### config.mk
export PLATFORM = asap7
export DESIGN_NAME = game_state_fsm
export DESIGN_NICKNAME = d
export VERILOG_FILES = /design/src/rtl/game_pkg.sv /design/src/rtl/key_debounce.sv /design/src/rtl/game_state_fsm.sv
export SDC_FILE = /design/constraint.sdc
export NUM_CORES = 1
export LEC_CHECK = 0
export BUFFER_PORTS_ARGS = -buffer_cell BUFx2_ASAP7_75t_R
export CORE_MARGIN = 1.5
export CORE_UTILIZATION = 47
export CORNER = BC
export DETAILED_ROUTE_END_ITERATION = 8
export PLACE_DENSITY = 0.77
export SLEW_MARGIN = 20
export SYNTH_ARGS = -nofsm -noshare
export SYNTH_HDL_FRONTEND = slang
export SYNTH_SLANG_ARGS = --single-unit
### constraint.sdc
# times in ps, capacitances in fF
create_clock -name clk -period 150 [get_ports clk]
set_input_delay 7.5 -clock clk [delete_from_list [all_inputs] [get_ports clk]]
set_output_delay 7.5 -clock clk [all_outputs]
set_load 3 [all_outputs]
### src/rtl/game_pkg.sv
// Shared game-flow encodings: state codes for the FSM, scorer and display,
// plus the button roles.
package game_pkg;

    localparam logic [2:0] ST_IDLE      = 3'd0;
    localparam logic [2:0] ST_COUNTDOWN = 3'd1;
    localparam logic [2:0] ST_RUN       = 3'd2;
    localparam logic [2:0] ST_PAUSE     = 3'd3;
    localparam logic [2:0] ST_OVER      = 3'd4;

    localparam int KEY_START = 0;
    localparam int KEY_QUIT  = 1;

endpackage

### src/rtl/key_debounce.sv
// One active-low button: 2-flop synchroniser, ms-tick debounce counter, and a
// one-cycle press pulse on each debounced 1->0 edge.
module key_debounce #(
    parameter int DEBOUNCE_MS = 20
) (
    input  logic clk,
    input  logic rst_n,
    input  logic key_n,
    input  logic tick_ms,
    output logic level,
    output logic press
);

    localparam int CW = (DEBOUNCE_MS > 1) ? $clog2(DEBOUNCE_MS) : 1;

    logic          sync1_q, sync2_q;
    logic          stable_q, stable_d;
    logic          armed_q;
    logic          press_q;
    logic [CW-1:0] cnt_q, cnt_d;

    always_comb begin
        stable_d = stable_q;
        cnt_d    = cnt_q;
        if (tick_ms) begin
            if (sync2_q != stable_q) begin
                if (cnt_q == CW'(DEBOUNCE_MS - 1)) begin
                    stable_d = sync2_q;
                    cnt_d    = '0;
                end else begin
                    cnt_d = cnt_q + 1'b1;
                end
            end else begin
                cnt_d = '0;
            end
        end
    end

    // Synchronisers reset to "pressed" and presses stay disarmed until the raw
    // key has been seen released, so a key held through reset never pulses.
    always_ff @(posedge clk or negedge rst_n) begin
        if (!rst_n) begin
            sync1_q  <= 1'b0;
            sync2_q  <= 1'b0;
            stable_q <= 1'b1;
            cnt_q    <= '0;
            armed_q  <= 1'b0;
            press_q  <= 1'b0;
        end else begin
            sync1_q  <= key_n;
            sync2_q  <= sync1_q;
            stable_q <= stable_d;
            cnt_q    <= cnt_d;
            armed_q  <= armed_q | sync2_q;
            press_q  <= armed_q & stable_q & ~stable_d;
        end
    end

    assign level = stable_q;
    assign press = press_q;

endmodule

### src/rtl/game_state_fsm.sv
// Button debouncing plus the IDLE/COUNTDOWN/RUN/PAUSE/OVER game-flow FSM.
// Define GAME_FSM_COUNTDOWN_EN to build the COUNTDOWN state and its counters.
module game_state_fsm
    import game_pkg::*;
#(
    parameter int NUM_KEYS    = 2,
    parameter int DEBOUNCE_MS = 20,
    parameter int COUNTDOWN_S = 3,
    parameter int MS_PER_S    = 1000
) (
    input  logic                clk,
    input  logic                rst_n,
    input  logic [NUM_KEYS-1:0] key_n,
    input  logic                tick_ms,
    input  logic                song_end,
    output logic [NUM_KEYS-1:0] key_press,
    output logic [2:0]          state,
    output logic                running,
    output logic [3:0]          cd_sec,
    output logic                state_chg
);

    logic [NUM_KEYS-1:0] key_level;
    logic                key_start, key_quit;
    logic [2:0]          state_q, state_d;
    logic                running_q, chg_q;
    logic                unused_cfg;

    for (genvar gi = 0; gi < NUM_KEYS; gi++) begin : g_key
        key_debounce #(.DEBOUNCE_MS(DEBOUNCE_MS)) u_deb (
            .clk     (clk),
            .rst_n   (rst_n),
            .key_n   (key_n[gi]),
            .tick_ms (tick_ms),
            .level   (key_level[gi]),
            .press   (key_press[gi])
        );
    end

    assign key_start = key_press[KEY_START];
    assign key_quit  = key_press[KEY_QUIT];

`ifdef GAME_FSM_COUNTDOWN_EN
    localparam logic [2:0] ST_START = ST_COUNTDOWN;
    localparam int MS_W = (MS_PER_S > 1) ? $clog2(MS_PER_S) : 1;

    logic [MS_W-1:0] ms_q, ms_d;
    logic [3:0]      cd_q, cd_d;
    logic            cd_done;

    assign cd_done = tick_ms && (ms_q == MS_W'(MS_PER_S - 1)) && (cd_q == 4'd1);

    // Counters follow the FSM's next state: reload on entry, clear on exit.
    always_comb begin
        ms_d = ms_q;
        cd_d = cd_q;
        if (state_d != ST_COUNTDOWN) begin
            ms_d = '0;
            cd_d = '0;
        end else if (state_q != ST_COUNTDOWN) begin
            ms_d = '0;
            cd_d = 4'(COUNTDOWN_S);
        end else if (tick_ms) begin
            if (ms_q == MS_W'(MS_PER_S - 1)) begin
                ms_d = '0;
                cd_d = cd_q - 4'd1;
            end else begin
                ms_d = ms_q + 1'b1;
            end
        end
    end

    always_ff @(posedge clk or negedge rst_n) begin
        if (!rst_n) begin
            ms_q <= '0;
            cd_q <= '0;
        end else begin
            ms_q <= ms_d;
            cd_q <= cd_d;
        end
    end

    assign cd_sec     = cd_q;
    assign unused_cfg = ^key_level;
`else
    localparam logic [2:0] ST_START = ST_RUN;

    assign cd_sec     = 4'd0;
    assign unused_cfg = ^{key_level, 32'(COUNTDOWN_S), 32'(MS_PER_S)};
`endif

    // Priority within every state: song_end > quit > start.
    always_comb begin
        state_d = state_q;
        case (state_q)
            ST_IDLE: begin
                if (key_start) state_d = ST_START;
            end
`ifdef GAME_FSM_COUNTDOWN_EN
            ST_COUNTDOWN: begin
                if (key_quit)     state_d = ST_IDLE;
                else if (cd_done) state_d = ST_RUN;
            end
`endif
            ST_RUN: begin
                if (song_end)       state_d = ST_OVER;
                else if (key_quit)  state_d = ST_IDLE;
                else if (key_start) state_d = ST_PAUSE;
            end
            ST_PAUSE: begin
                if (key_quit)       state_d = ST_IDLE;
                else if (key_start) state_d = ST_START;
            end
            ST_OVER: begin
                if (key_start || key_quit) state_d = ST_IDLE;
            end
            default: state_d = ST_IDLE;
        endcase
    end

    always_ff @(posedge clk or negedge rst_n) begin
        if (!rst_n) begin
            state_q   <= ST_IDLE;
            running_q <= 1'b0;
            chg_q     <= 1'b0;
        end else begin
            state_q   <= state_d;
            running_q <= (state_d == ST_RUN);
            chg_q     <= (state_d != state_q);
        end
    end

    assign state     = state_q;
    assign running   = running_q;
    assign state_chg = chg_q;

endmodule
==> results of run 1 <==
==> routing by layer <==
layer	vias to the layer above	global-route usage, %	part of all wire, %
M3	55	8.62	50
M1	465	-	-
M4	6	1.19	6.6
M2	673	8.93	41
M7	-	0	0
M5	0	1.33	1.8
M6	0	0	0
==> worst min-delay path: cells and delay by family <==
family / cells / cell delay, ps
buffers and inverters: 4 / 55
==> cells in the final DEF, fill, tap and decap left out, types with 6 or more instances in the layout <==
cell type,instances
OR3x1,7
BUFx3,8
NAND2x1,7
TIEHIx1,25
OA21x2,8
DFFASRHQNx1,25
BUFx2,26
XNOR2x2,6
AND3x1,8
INVx1,21
==> metrics by stage <==
stage                     setup slack [ps]  instance area [um^2]  hold slack (ps)
after floorplan                       10.2                  18.9            -18.3
after global placement                10.5                  21.1             8.55
after detailed placement              6.48                  21.1             8.63
after CTS                             4.57                  22.1             1.21
after global routing                  1.12                  22.1             2.07
final                                 5.17                  22.1             1.10
==> kinds of logic (layout without fill, tap and decap cells) <==
group                     Yosys count  count (layout)  synth area share (%)
AOI/OAI and AO/OA                  18              18                  10.6
other                               2              29                 0.495
buffers and inverters              29              56                  8.91
and+or+nand+nor                    40              40                  21.0
xor gates and xnor gates            6               6                  5.45
DFF                                25              25                  53.6
==> path summary, 6_finish.rpt <==
kind / endpoint / cells after the start / slack [ps]
worst min register to register: g_key[0].u_deb.sync2_q / 1 / 32
worst max register to register: g_key[0].u_deb.level / 3 / 5
worst max-delay path: g_key[0].u_deb.level / 3 / 5
min in group clk: g_key[0].u_deb.cnt_q[4] / 3 / 3
worst min-delay path: state_chg / 4 / 1
max in group asynchronous: g_key[1].u_deb.level / 4 / 110
==> cell type report <==
cell class / instances / area share, %
multi-input cells: 64 / 29.5
inverters: 22 / 4.48
clock buffers: 4 / 1.32
flip-flops and latches: 25 / 42.8
well taps: 44 / 5.79
tie cells: 29 / 5.73
repair buffers: 30 / 10.4
==> sequential cells by signal, indices dropped and copies added, names as in the netlist <==
signal / cells
g_key.u_deb.cnt_q: 10
state: 3
g_key.u_deb.armed_q: 2
g_key.u_deb.level: 2
g_key.u_deb.press: 2
g_key.u_deb.sync1_q: 2
g_key.u_deb.sync2_q: 2
running: 1
state_chg: 1
==> power by group through the flow <==
stage / Sequential (mW) / Combinational, mW / Clock, mW
after global placement: 0.261 / 0.151 / 0
final: 0.257 / 0.161 / 0.106
after floorplan: 0.260 / 0.134 / 0
after global routing: 0.259 / 0.167 / 0.114
after CTS: 0.257 / 0.161 / 0.108
after detailed placement: 0.263 / 0.154 / 0
==> what timing repair did <==
action | 4_1_cts | 5_1_grt
setup buffers | 0 | 0
endpoints found under the hold margin | 17 | 0
setup endpoints to repair | 0 | 0
hold buffers | 10 | 0
==> flow_summary_export.csv, run 1 <==
group,metric,value,unit
synthesis,synthFlopType,"DFFASRHQNx1",
worst_setup_path,critical_path_class,"flop to flop",
power,leakage,10.8,nW
cts,numClockSinks,25,
worst_setup_path,crit_fanout,4,
die,core,36.2,um^2
cts,root_buffer,"BUFx2",
drt,wire_per_inst,1.25,um
power,p_comb_share,30.7,%
cts,cts_resized,0,
synthesis,synth_top_area_cell,"DFFASRHQNx1",
synthesis,synth_area_per_cell,0.147,um^2
worst_setup_path,slowest_stage,"DFFASRHQNx1",
cts,cts.path.max_buffers,2,
drt,via_per_inst,5.50,
timing,maxSlewHeadroom,85.1,%
timing,setup_violations,0,
layout,syn_to_final_growth,25.3,%
cts,clk_latency,36,ps
grt,grt_pass1_wl,472,um
drt,first_pass_iters,2,
cts,cts_made_buffers,3,
timing,worst_slew_pin_slew,47.6,ps
timing,rsz0062_at_grt,"no",
die,die_w,9.13,um
layout,multiInputGateArea,6.53,um^2
layout,n_antenna_cell,0,
grt,grt_overflow,0,
power,p_seq_share,49.0,%
cts,cts_tree,"built",
die,start_util,48.8,%
layout,post-route-util,61.1,%
worst_setup_path,slowest_delay,54,ps
timing,hold_viol,0,
worst_setup_path,cpLargestDelayFamily,"simple AND/OR/NAND/NOR gates",
timing,skew,2.92,ps
layout,stdcell_count,218,
drt,ant_nets,0,
timing,fmax,6900,MHz
synthesis,async_flop_share,100,%
timing,period_share,96.6,%
synthesis,yosys_register_bits,25,
placed_design,dp_hpwl,217,um
placed_design,routabilityCongestion,0.509,
cts,htreeDepth,1,
power,power_frac_clock,20.3,%
synthesis,synth_area_leaders,"DFFASRHQNx1 (54%), XNOR2x2 (5.4%), INVx1 (5.2%)",
run_status,outcome,"finished, final reports clean",
power,peakVddDrop,6450,uV
die,pin_count,17,
drt,m4_length,18,um
die,std_cell_rows,22,
synthesis,postSynthCellCount,120,
layout,n_fill_cell,199,
worst_setup_path,worstSetupStartpoint,"g_key[0].u_deb.cnt_q[0]",
worst_setup_path,timing.rr.start,"g_key[0].u_deb.cnt_q[0]",
timing,setup-tns-final,0,ps
timing,min_period,145,ps
worst_setup_path,cp_num_buf_inv,0,
synthesis,synth_cell_types,24,
power,power.switching,0.176,mW
cts,path_clk_slew,28,ps
run,timing.max_cap.violations,0,
placed_design,post-place-cells,204,
drt,wl_m3,136,um
drt,detail_route.iter0.violations,40,
synthesis,yosys_warnings,1,
die,die-area,83.4,um^2
power,total_power,0.524,mW
worst_setup_path,critical_path_arrival,170,ps
min_path,hold_path.class,"primary input to async pin",
power,powerDensity,23700,nW/um^2
layout,layout.nets,181,
synthesis,synth_most_common_cell,"DFFASRHQNx1",
drt,routed_wl,273,um
power,intPower,0.348,mW
synthesis,yosys-top-cells-count,"DFFASRHQNx1 (25), INVx1 (21), AND3x1 (8), OA21x2 (8)",
drt,via_count,1199,
worst_setup_path,start_kind,"flop",
worst_setup_path,worst_setup_path_end_kind,"flop",
worst_setup_path,required,175,ps
synthesis,synth_area,17.7,um^2
layout,drive_above_1_share,32.8,%
layout,ff_latch_area,9.48,um^2
placed_design,portBuffers,12,
synthesis,synth_top_area_share,53.6,%
timing,slew_violations,0,
power,p_sw_share,33.7,%
worst_setup_path,path_cells,"OR3x1, OR4x1, AOI21x1",
grt,grt_pass1_vias,1136,
die,die_h,9.13,um
grt,grt_max_degree,15,
drt,drc,0,
grt,track_usage,4.14,%
drt,wl_m2,113,um
synthesis,seq_area_frac_synth,53.6,%
Power figures use the tool's default switching activity.
==> run 2, diff against run 1 <==
- ABC_AREA: unset -> 1
==> run 2 against run 1 <==
Global-route usage is 0.51 points higher. Setup slack worse by 4.6 ps. Clock power is 41% higher. Register-to-register slack worse by 5 ps. Largest cell class unchanged. Highest routed layer unchanged.
==> flow_summary_export.csv, run 2 <==
group,metric,value,unit
layout,drive_above_1_share,37.9,%
worst_setup_path,crit_fanout,3,
min_path,holdPathStages,3,
synthesis,synth_area,19.9,um^2
placed_design,dp_hpwl,254,um
layout,largest_register_ff_count,10,
cts,path_clk_slew,31,ps
worst_setup_path,critical_path_arrival,176,ps
timing,setup_ws,0.565,ps
drt,first_pass_iters,4,
min_path,hold_start,"tick_ms",
timing,maxSlewHeadroom,85.2,%
timing,fmax,6690,MHz
synthesis,synthFlopType,"DFFASRHQNx1",
timing,slew_violations,0,
run_status,outcome,"finished, final reports clean",
cts,cts_tree,"built",
synthesis,postSynthCellCount,133,
layout,n_antenna_cell,0,
drt,via_count,1244,
grt,track_usage,4.65,%
power,power_frac_clock,30.8,%
placed_design,portBuffers,12,
layout,layout.nets,202,
cts,root_buffer,"BUFx2",
grt,grt_pass1_wl,536,um
grt,grt_pass1_vias,1195,
synthesis,synth_most_common_cell,"DFFASRHQNx1",
timing,skew,3.10,ps
min_path,hold_path_end,"g_key[0].u_deb.cnt_q[3]",
synthesis,synth_top_area_share,47.5,%
placed_design,pre_cts_ws,7.18,ps
cts,numClockSinks,25,
drt,wire_per_inst,1.33,um
synthesis,synth_top_area_cell,"DFFASRHQNx1",
layout,syn_to_final_growth,26.9,%
timing,min_period,149,ps
worst_setup_path,required,177,ps
cts,cts_made_buffers,3,
timing,period_share,99.6,%
layout,final_common_cell,"BUFx2",
synthesis,synth_cell_types,33,
grt,grt_max_degree,15,
power,p_sw_share,32.2,%
cts,cts.path.max_buffers,2,
worst_setup_path,reg2reg_to,"state_chg",
power,p_seq_share,44.8,%
layout,largest-register,"g_key.u_deb.cnt_q",
timing,setup_violations,0,
synthesis,yosys_register_bits,25,
power,peakVddDrop,5520,uV
die,pin_count,17,
die,die_h,9.51,um
power,intPower,0.327,mW
run,timing.max_cap.violations,0,
layout,final_cell_mix,"BUFx2 (30), DFFASRHQNx1 (25), TIEHIx1 (25)",
drt,via_per_inst,5.16,
die,die-area,90.5,um^2
timing,setup-tns-final,0,ps
power,leakage,13.0,nW
synthesis,synth_area_per_cell,0.150,um^2
worst_setup_path,critical_path_class,"flop to flop",
drt,routed_wl,321,um
worst_setup_path,timing.rr.start,"state[0]",
grt,grt_overflow,0,
timing,hold_viol,0,
worst_setup_path,reg2reg_depth,7,
cts,htreeDepth,1,
worst_setup_path,rrSetupSlack,0.6,ps
synthesis,yosys_warnings,1,
placed_design,routabilityCongestion,0.476,
power,power.switching,0.155,mW
die,core,40.2,um^2
die,start_util,49.6,%
worst_setup_path,worst_setup_path_end_kind,"flop",
die,std_cell_rows,23,
timing,worst_slew_pin_slew,47.5,ps
synthesis,yosys-top-cells-count,"DFFASRHQNx1 (25), NAND2x1 (17), INVx1 (16)",
synthesis,synth_area_leaders,"DFFASRHQNx1 (48%), NAND2x1 (7.5%), NOR2x2 (5.1%)",
die,die_w,9.51,um
drt,detail_route.iter0.violations,17,
min_path,hold_path.class,"primary input to flop",
worst_setup_path,start_kind,"flop",
synthesis,async_flop_share,100,%
drt,ant_nets,0,
timing,rsz0062_at_grt,"yes",
cts,clk_latency,37,ps
drt,drc,0,
power,powerDensity,19100,nW/um^2
synthesis,seq_area_frac_synth,47.5,%
power,p_comb_share,24.3,%
[run 2: cell count changes in the layout (fill, tap and decap cells not counted), moves of 4 or more]
cell	change
OR3x1	-7
NOR2x1	+7
NAND2x1	+10
INVx2	+5
INVx1	-6
XNOR2x2	-4
OA21x2	-7
NAND2x2	+5
NOR2x2	+7
BUFx2	+4
[run 2: cell families (layout without fill, tap and decap cells)]
| family | count (synthesis) | after routing | share of synthesized area, % |
|---|---|---|---|
| flops | 25 | 25 | 47.5 |
| other cells | 2 | 29 | 0.439 |
| simple gates | 55 | 55 | 29.4 |
| xor+xnor | 3 | 3 | 2.49 |
| compound gates | 17 | 17 | 10.7 |
| buf+inv | 31 | 66 | 9.50 |
[run 2: through the flow]
stage / utilization (%) / hold slack, ps / total power, mW / cell area, um^2 / cells
3_3_place_gp: 58.4 / 8.64 / 0.321 / 23.5 / 219
4_1_cts: 62.1 / 0.738 / 0.480 / 25.0 / 237
3_5_place_dp: 58.4 / 8.72 / 0.324 / 23.5 / 219
5_1_grt: 62.9 / 5.35 / 0.500 / 25.3 / 241
6_report: 62.9 / 6.21 / 0.483 / 25.3 / 241
2_1_floorplan: - / -18.3 / 0.301 / 21.1 / 160
[run 2: what timing repair did]
item | 4_1_cts | 5_1_grt
setup endpoints to repair | 1 | 5
hold endpoints to repair | 19 | 2
setup buffers | 1 | 2
gates resized for setup | 0 | 1
pin swaps | 0 | 2
hold buffers | 13 | 2
[run 2: how the worst max path moves through the flow]
stage	endpoint	startpoint	slack, ps	cells after the start
2_1_floorplan	state_chg	state[2]	-2	7
5_1_grt	state_chg	state[0]	-4	7
3_5_place_dp	state_chg	state[0]	7	5
3_3_place_gp	state_chg	state[0]	8	5
4_1_cts	state_chg	state[0]	0.6	7
6_report	state_chg	state[0]	0.6	7
[run 2: worst max-delay path, cell delays in order, from the launching register on]
cell,delay (ps)
DFFASRHQNx1,51
BUFx3,20
AND2x4,16
NAND2x1,13
NOR2x1,11
NOR2x1,10
NOR2x1,10
OAI21x1,6
[run 2: area by class of cell]
class                   instances  area, um^2
fillers                       201        14.9
flip-flops and latches         25        9.48
multi-input cells              75        8.49
repair buffers                 39        3.08
well taps                      46        1.34
tie cells                      29        1.27
inverters                      23        1.21
clock buffers                   4       0.452
[run 2: power by group through the flow]
stage                     clock (mW)  combinational (mW)  sequential, mW
after global routing           0.159               0.123           0.218
after CTS                      0.153               0.109           0.217
after floorplan                    0              0.0749           0.226
after global placement             0              0.0991           0.222
final                          0.149               0.117           0.216
after detailed placement           0               0.102           0.223
[run 2: layer usage]
metal	routed length [um]	vias up	part of all wire [%]	track usage [%]
M7	0	-	0	0
M6	0	0	0	0
M5	14	0	4.4	1.80
M4	20	16	6.2	1.41
M3	172	54	54	10.2
M2	114	680	36	9.18
M1	-	494	-	-
==> run 3, diff against run 2 <==
- GPL_TIMING_DRIVEN: unset -> 0
==> run 3 against run 2 <==
Total power is 9.4% lower. Flip-flop and latch count is the same. First-iteration DRC count increased by 65%. Setup slack better by 4.1 ps. Core utilization is 1.4 points higher. Combinational power decreased by 9%. Worst hold slack got worse by 5.2 ps. Final cell count grew 2.5%. Sequential power up 2%. Clock power shrank 25%. Critical path depth fell by 4. Global-route usage is 0.25 points lower. Largest power group unchanged. Highest routed layer unchanged.
==> flow_summary_export.csv, run 3 (synthesized netlist as in run 2, its figures left out) <==
group,metric,value,unit
die,core,40.2,um^2
drt,detail_route.iter0.violations,28,
die,std_cell_rows,23,
timing,min_period,145,ps
grt,grt_overflow,0,
grt,grt_pass1_vias,1229,
power,powerDensity,16900,nW/um^2
cts,cts_made_buffers,3,
layout,layout.nets,208,
drt,routed_wl,306,um
worst_setup_path,cp_num_buf_inv,3,
layout,n_antenna_cell,0,
layout,final_cell_mix,"BUFx2 (35), DFFASRHQNx1 (25), TIEHIx1 (25)",
drt,first_pass_iters,2,
layout,syn_to_final_growth,29.7,%
die,die_w,9.51,um
power,leakage,13.9,nW
run,timing.max_cap.violations,0,
timing,rsz0062_at_grt,"yes",
worst_setup_path,critical_path_arrival,138,ps
timing,maxSlewHeadroom,77.3,%
placed_design,portBuffers,11,
die,die_h,9.51,um
run_status,outcome,"finished, final reports clean",
drt,drc,0,
die,die-area,90.5,um^2
timing,whs,0.970,ps
power,peakVddDrop,5680,uV
timing,fmax,6880,MHz
drt,via_per_inst,5.04,
worst_setup_path,critical_path_class,"flop to primary output",
cts,clk_latency,38,ps
placed_design,dp_hpwl,232,um
worst_setup_path,path_cells,"INVx2, BUFx2, BUFx2",
worst_setup_path,cpLargestDelayFamily,"flip-flops",
timing,period_share,96.9,%
timing,worst_slew_pin_slew,72.7,ps
cts,numClockSinks,25,
timing,slew_violations,0,
placed_design,routabilityCongestion,0.468,
timing,setup_violations,0,
cts,cts.path.max_buffers,2,
worst_setup_path,required,143,ps
die,pin_count,17,
grt,grt_pass1_wl,523,um
layout,postLayoutCellArea,25.9,um^2
layout,drive_above_1_share,40.3,%
layout,largest-register,"g_key.u_deb.cnt_q",
drt,wire_per_inst,1.24,um
worst_setup_path,worst_setup_path_end_kind,"primary output",
timing,hold_viol,0,
worst_setup_path,cp_common_cell,"BUFx2",
grt,track_usage,4.40,%
worst_setup_path,slowest_delay,54,ps
cts,cts_tree,"built",
drt,via_count,1246,
cts,htreeDepth,1,
layout,final_common_cell,"BUFx2",
cts,path_clk_slew,33,ps
timing,setup-tns-final,0,ps
die,start_util,49.6,%
worst_setup_path,crit_fanout,3,
layout,n_fill_cell,201,
min_path,hold_path.class,"primary input to flop",
cts,root_buffer,"BUFx2",
worst_setup_path,start_kind,"flop",
grt,grt_max_degree,24,
timing,skew,4.08,ps
drt,ant_nets,0,
worst_setup_path,slowest_stage,"DFFASRHQNx1",
layout,largest_register_ff_count,10,
placed_design,dpl_cell_area,23.3,um^2
==> run 3: cell types whose count changed in the layout (fill, tap and decap cells not counted), sizes merged <==
cell  before  now
BUF       43   48
INV       23   24
==> run 3: worst paths after layout <==
| kind | cells past startpoint | slack, ps | startpoint | end |
|---|---|---|---|---|
| max | 3 | 5 | g_key[0].u_deb.press | key_press[0] |
| min | 4 | 1 | key_n[1] | g_key[1].u_deb.sync1_q |
| max reg2reg | 7 | 5 | state[0] | state_chg |
| min reg2reg | 1 | 32 | g_key[0].u_deb.sync1_q | g_key[0].u_deb.sync2_q |
| max in group asynchronous | 5 | 109 | rst_n | g_key[0].u_deb.sync1_q |
| min in group asynchronous | 5 | 6 | rst_n | g_key[1].u_deb.level |
==> run 3: tightest hold or removal path, delay by kind of cell <==
kind     cells  cell delay, ps
buf+inv      4              46
==> run 3: layout make-up <==
| cell class | count | area (um^2) | share of cell area [%] |
|---|---|---|---|
| Buffer | 8 | 0.729 | 2.82 |
| Clock buffer | 3 | 0.219 | 0.846 |
| Clock inverter | 1 | 0.0875 | 0.338 |
| Inverter | 23 | 1.21 | 4.68 |
| Multi-Input combinational cell | 75 | 8.62 | 33.3 |
| Sequential cell | 25 | 9.48 | 36.6 |
| Tap cell | 46 | 1.34 | 5.19 |
| Tie cell | 29 | 1.27 | 4.90 |
| Timing Repair Buffer | 37 | 2.92 | 11.3 |
==> run 3: metal layers <==
metal | track usage [%] | up-vias | routed length [um]
M4 | 1.41 | 14 | 21
M6 | 0 | 0 | 0
M2 | 8.52 | 683 | 99
M5 | 1.09 | 0 | 8
M3 | 10.2 | 44 | 176
M1 | - | 505 | -
M7 | 0 | - | 0
==> run 3: timing repair <==
action,4_1_cts,5_1_grt
setup buffers,5,6
gates resized for setup,1,2
hold endpoints to repair,37,0
endpoints found under the setup margin,5,3
hold buffers,15,0
pin swaps,0,1
==> run 3: where the power goes <==
group          total (mW)  internal (mW)  switching [mW]  leakage [nW]
clock               0.112         0.0322          0.0794         0.196
combinational       0.106         0.0518          0.0541          11.0
sequential          0.220          0.198          0.0219          2.70
==> run 3: stage by stage <==
| stage | power [mW] | utilization [%] | std cells | setup slack, ps |
|---|---|---|---|---|
| 2_1_floorplan | 0.301 | - | 160 | -1.76 |
| 3_3_place_gp | 0.312 | 57.8 | 217 | -3.01 |
| 3_5_place_dp | 0.315 | 57.8 | 217 | -4.58 |
| 4_1_cts | 0.440 | 62.6 | 241 | 2.83 |
| 5_1_grt | 0.453 | 64.3 | 247 | -0.164 |
| 6_report | 0.437 | 64.3 | 247 | 4.63 |
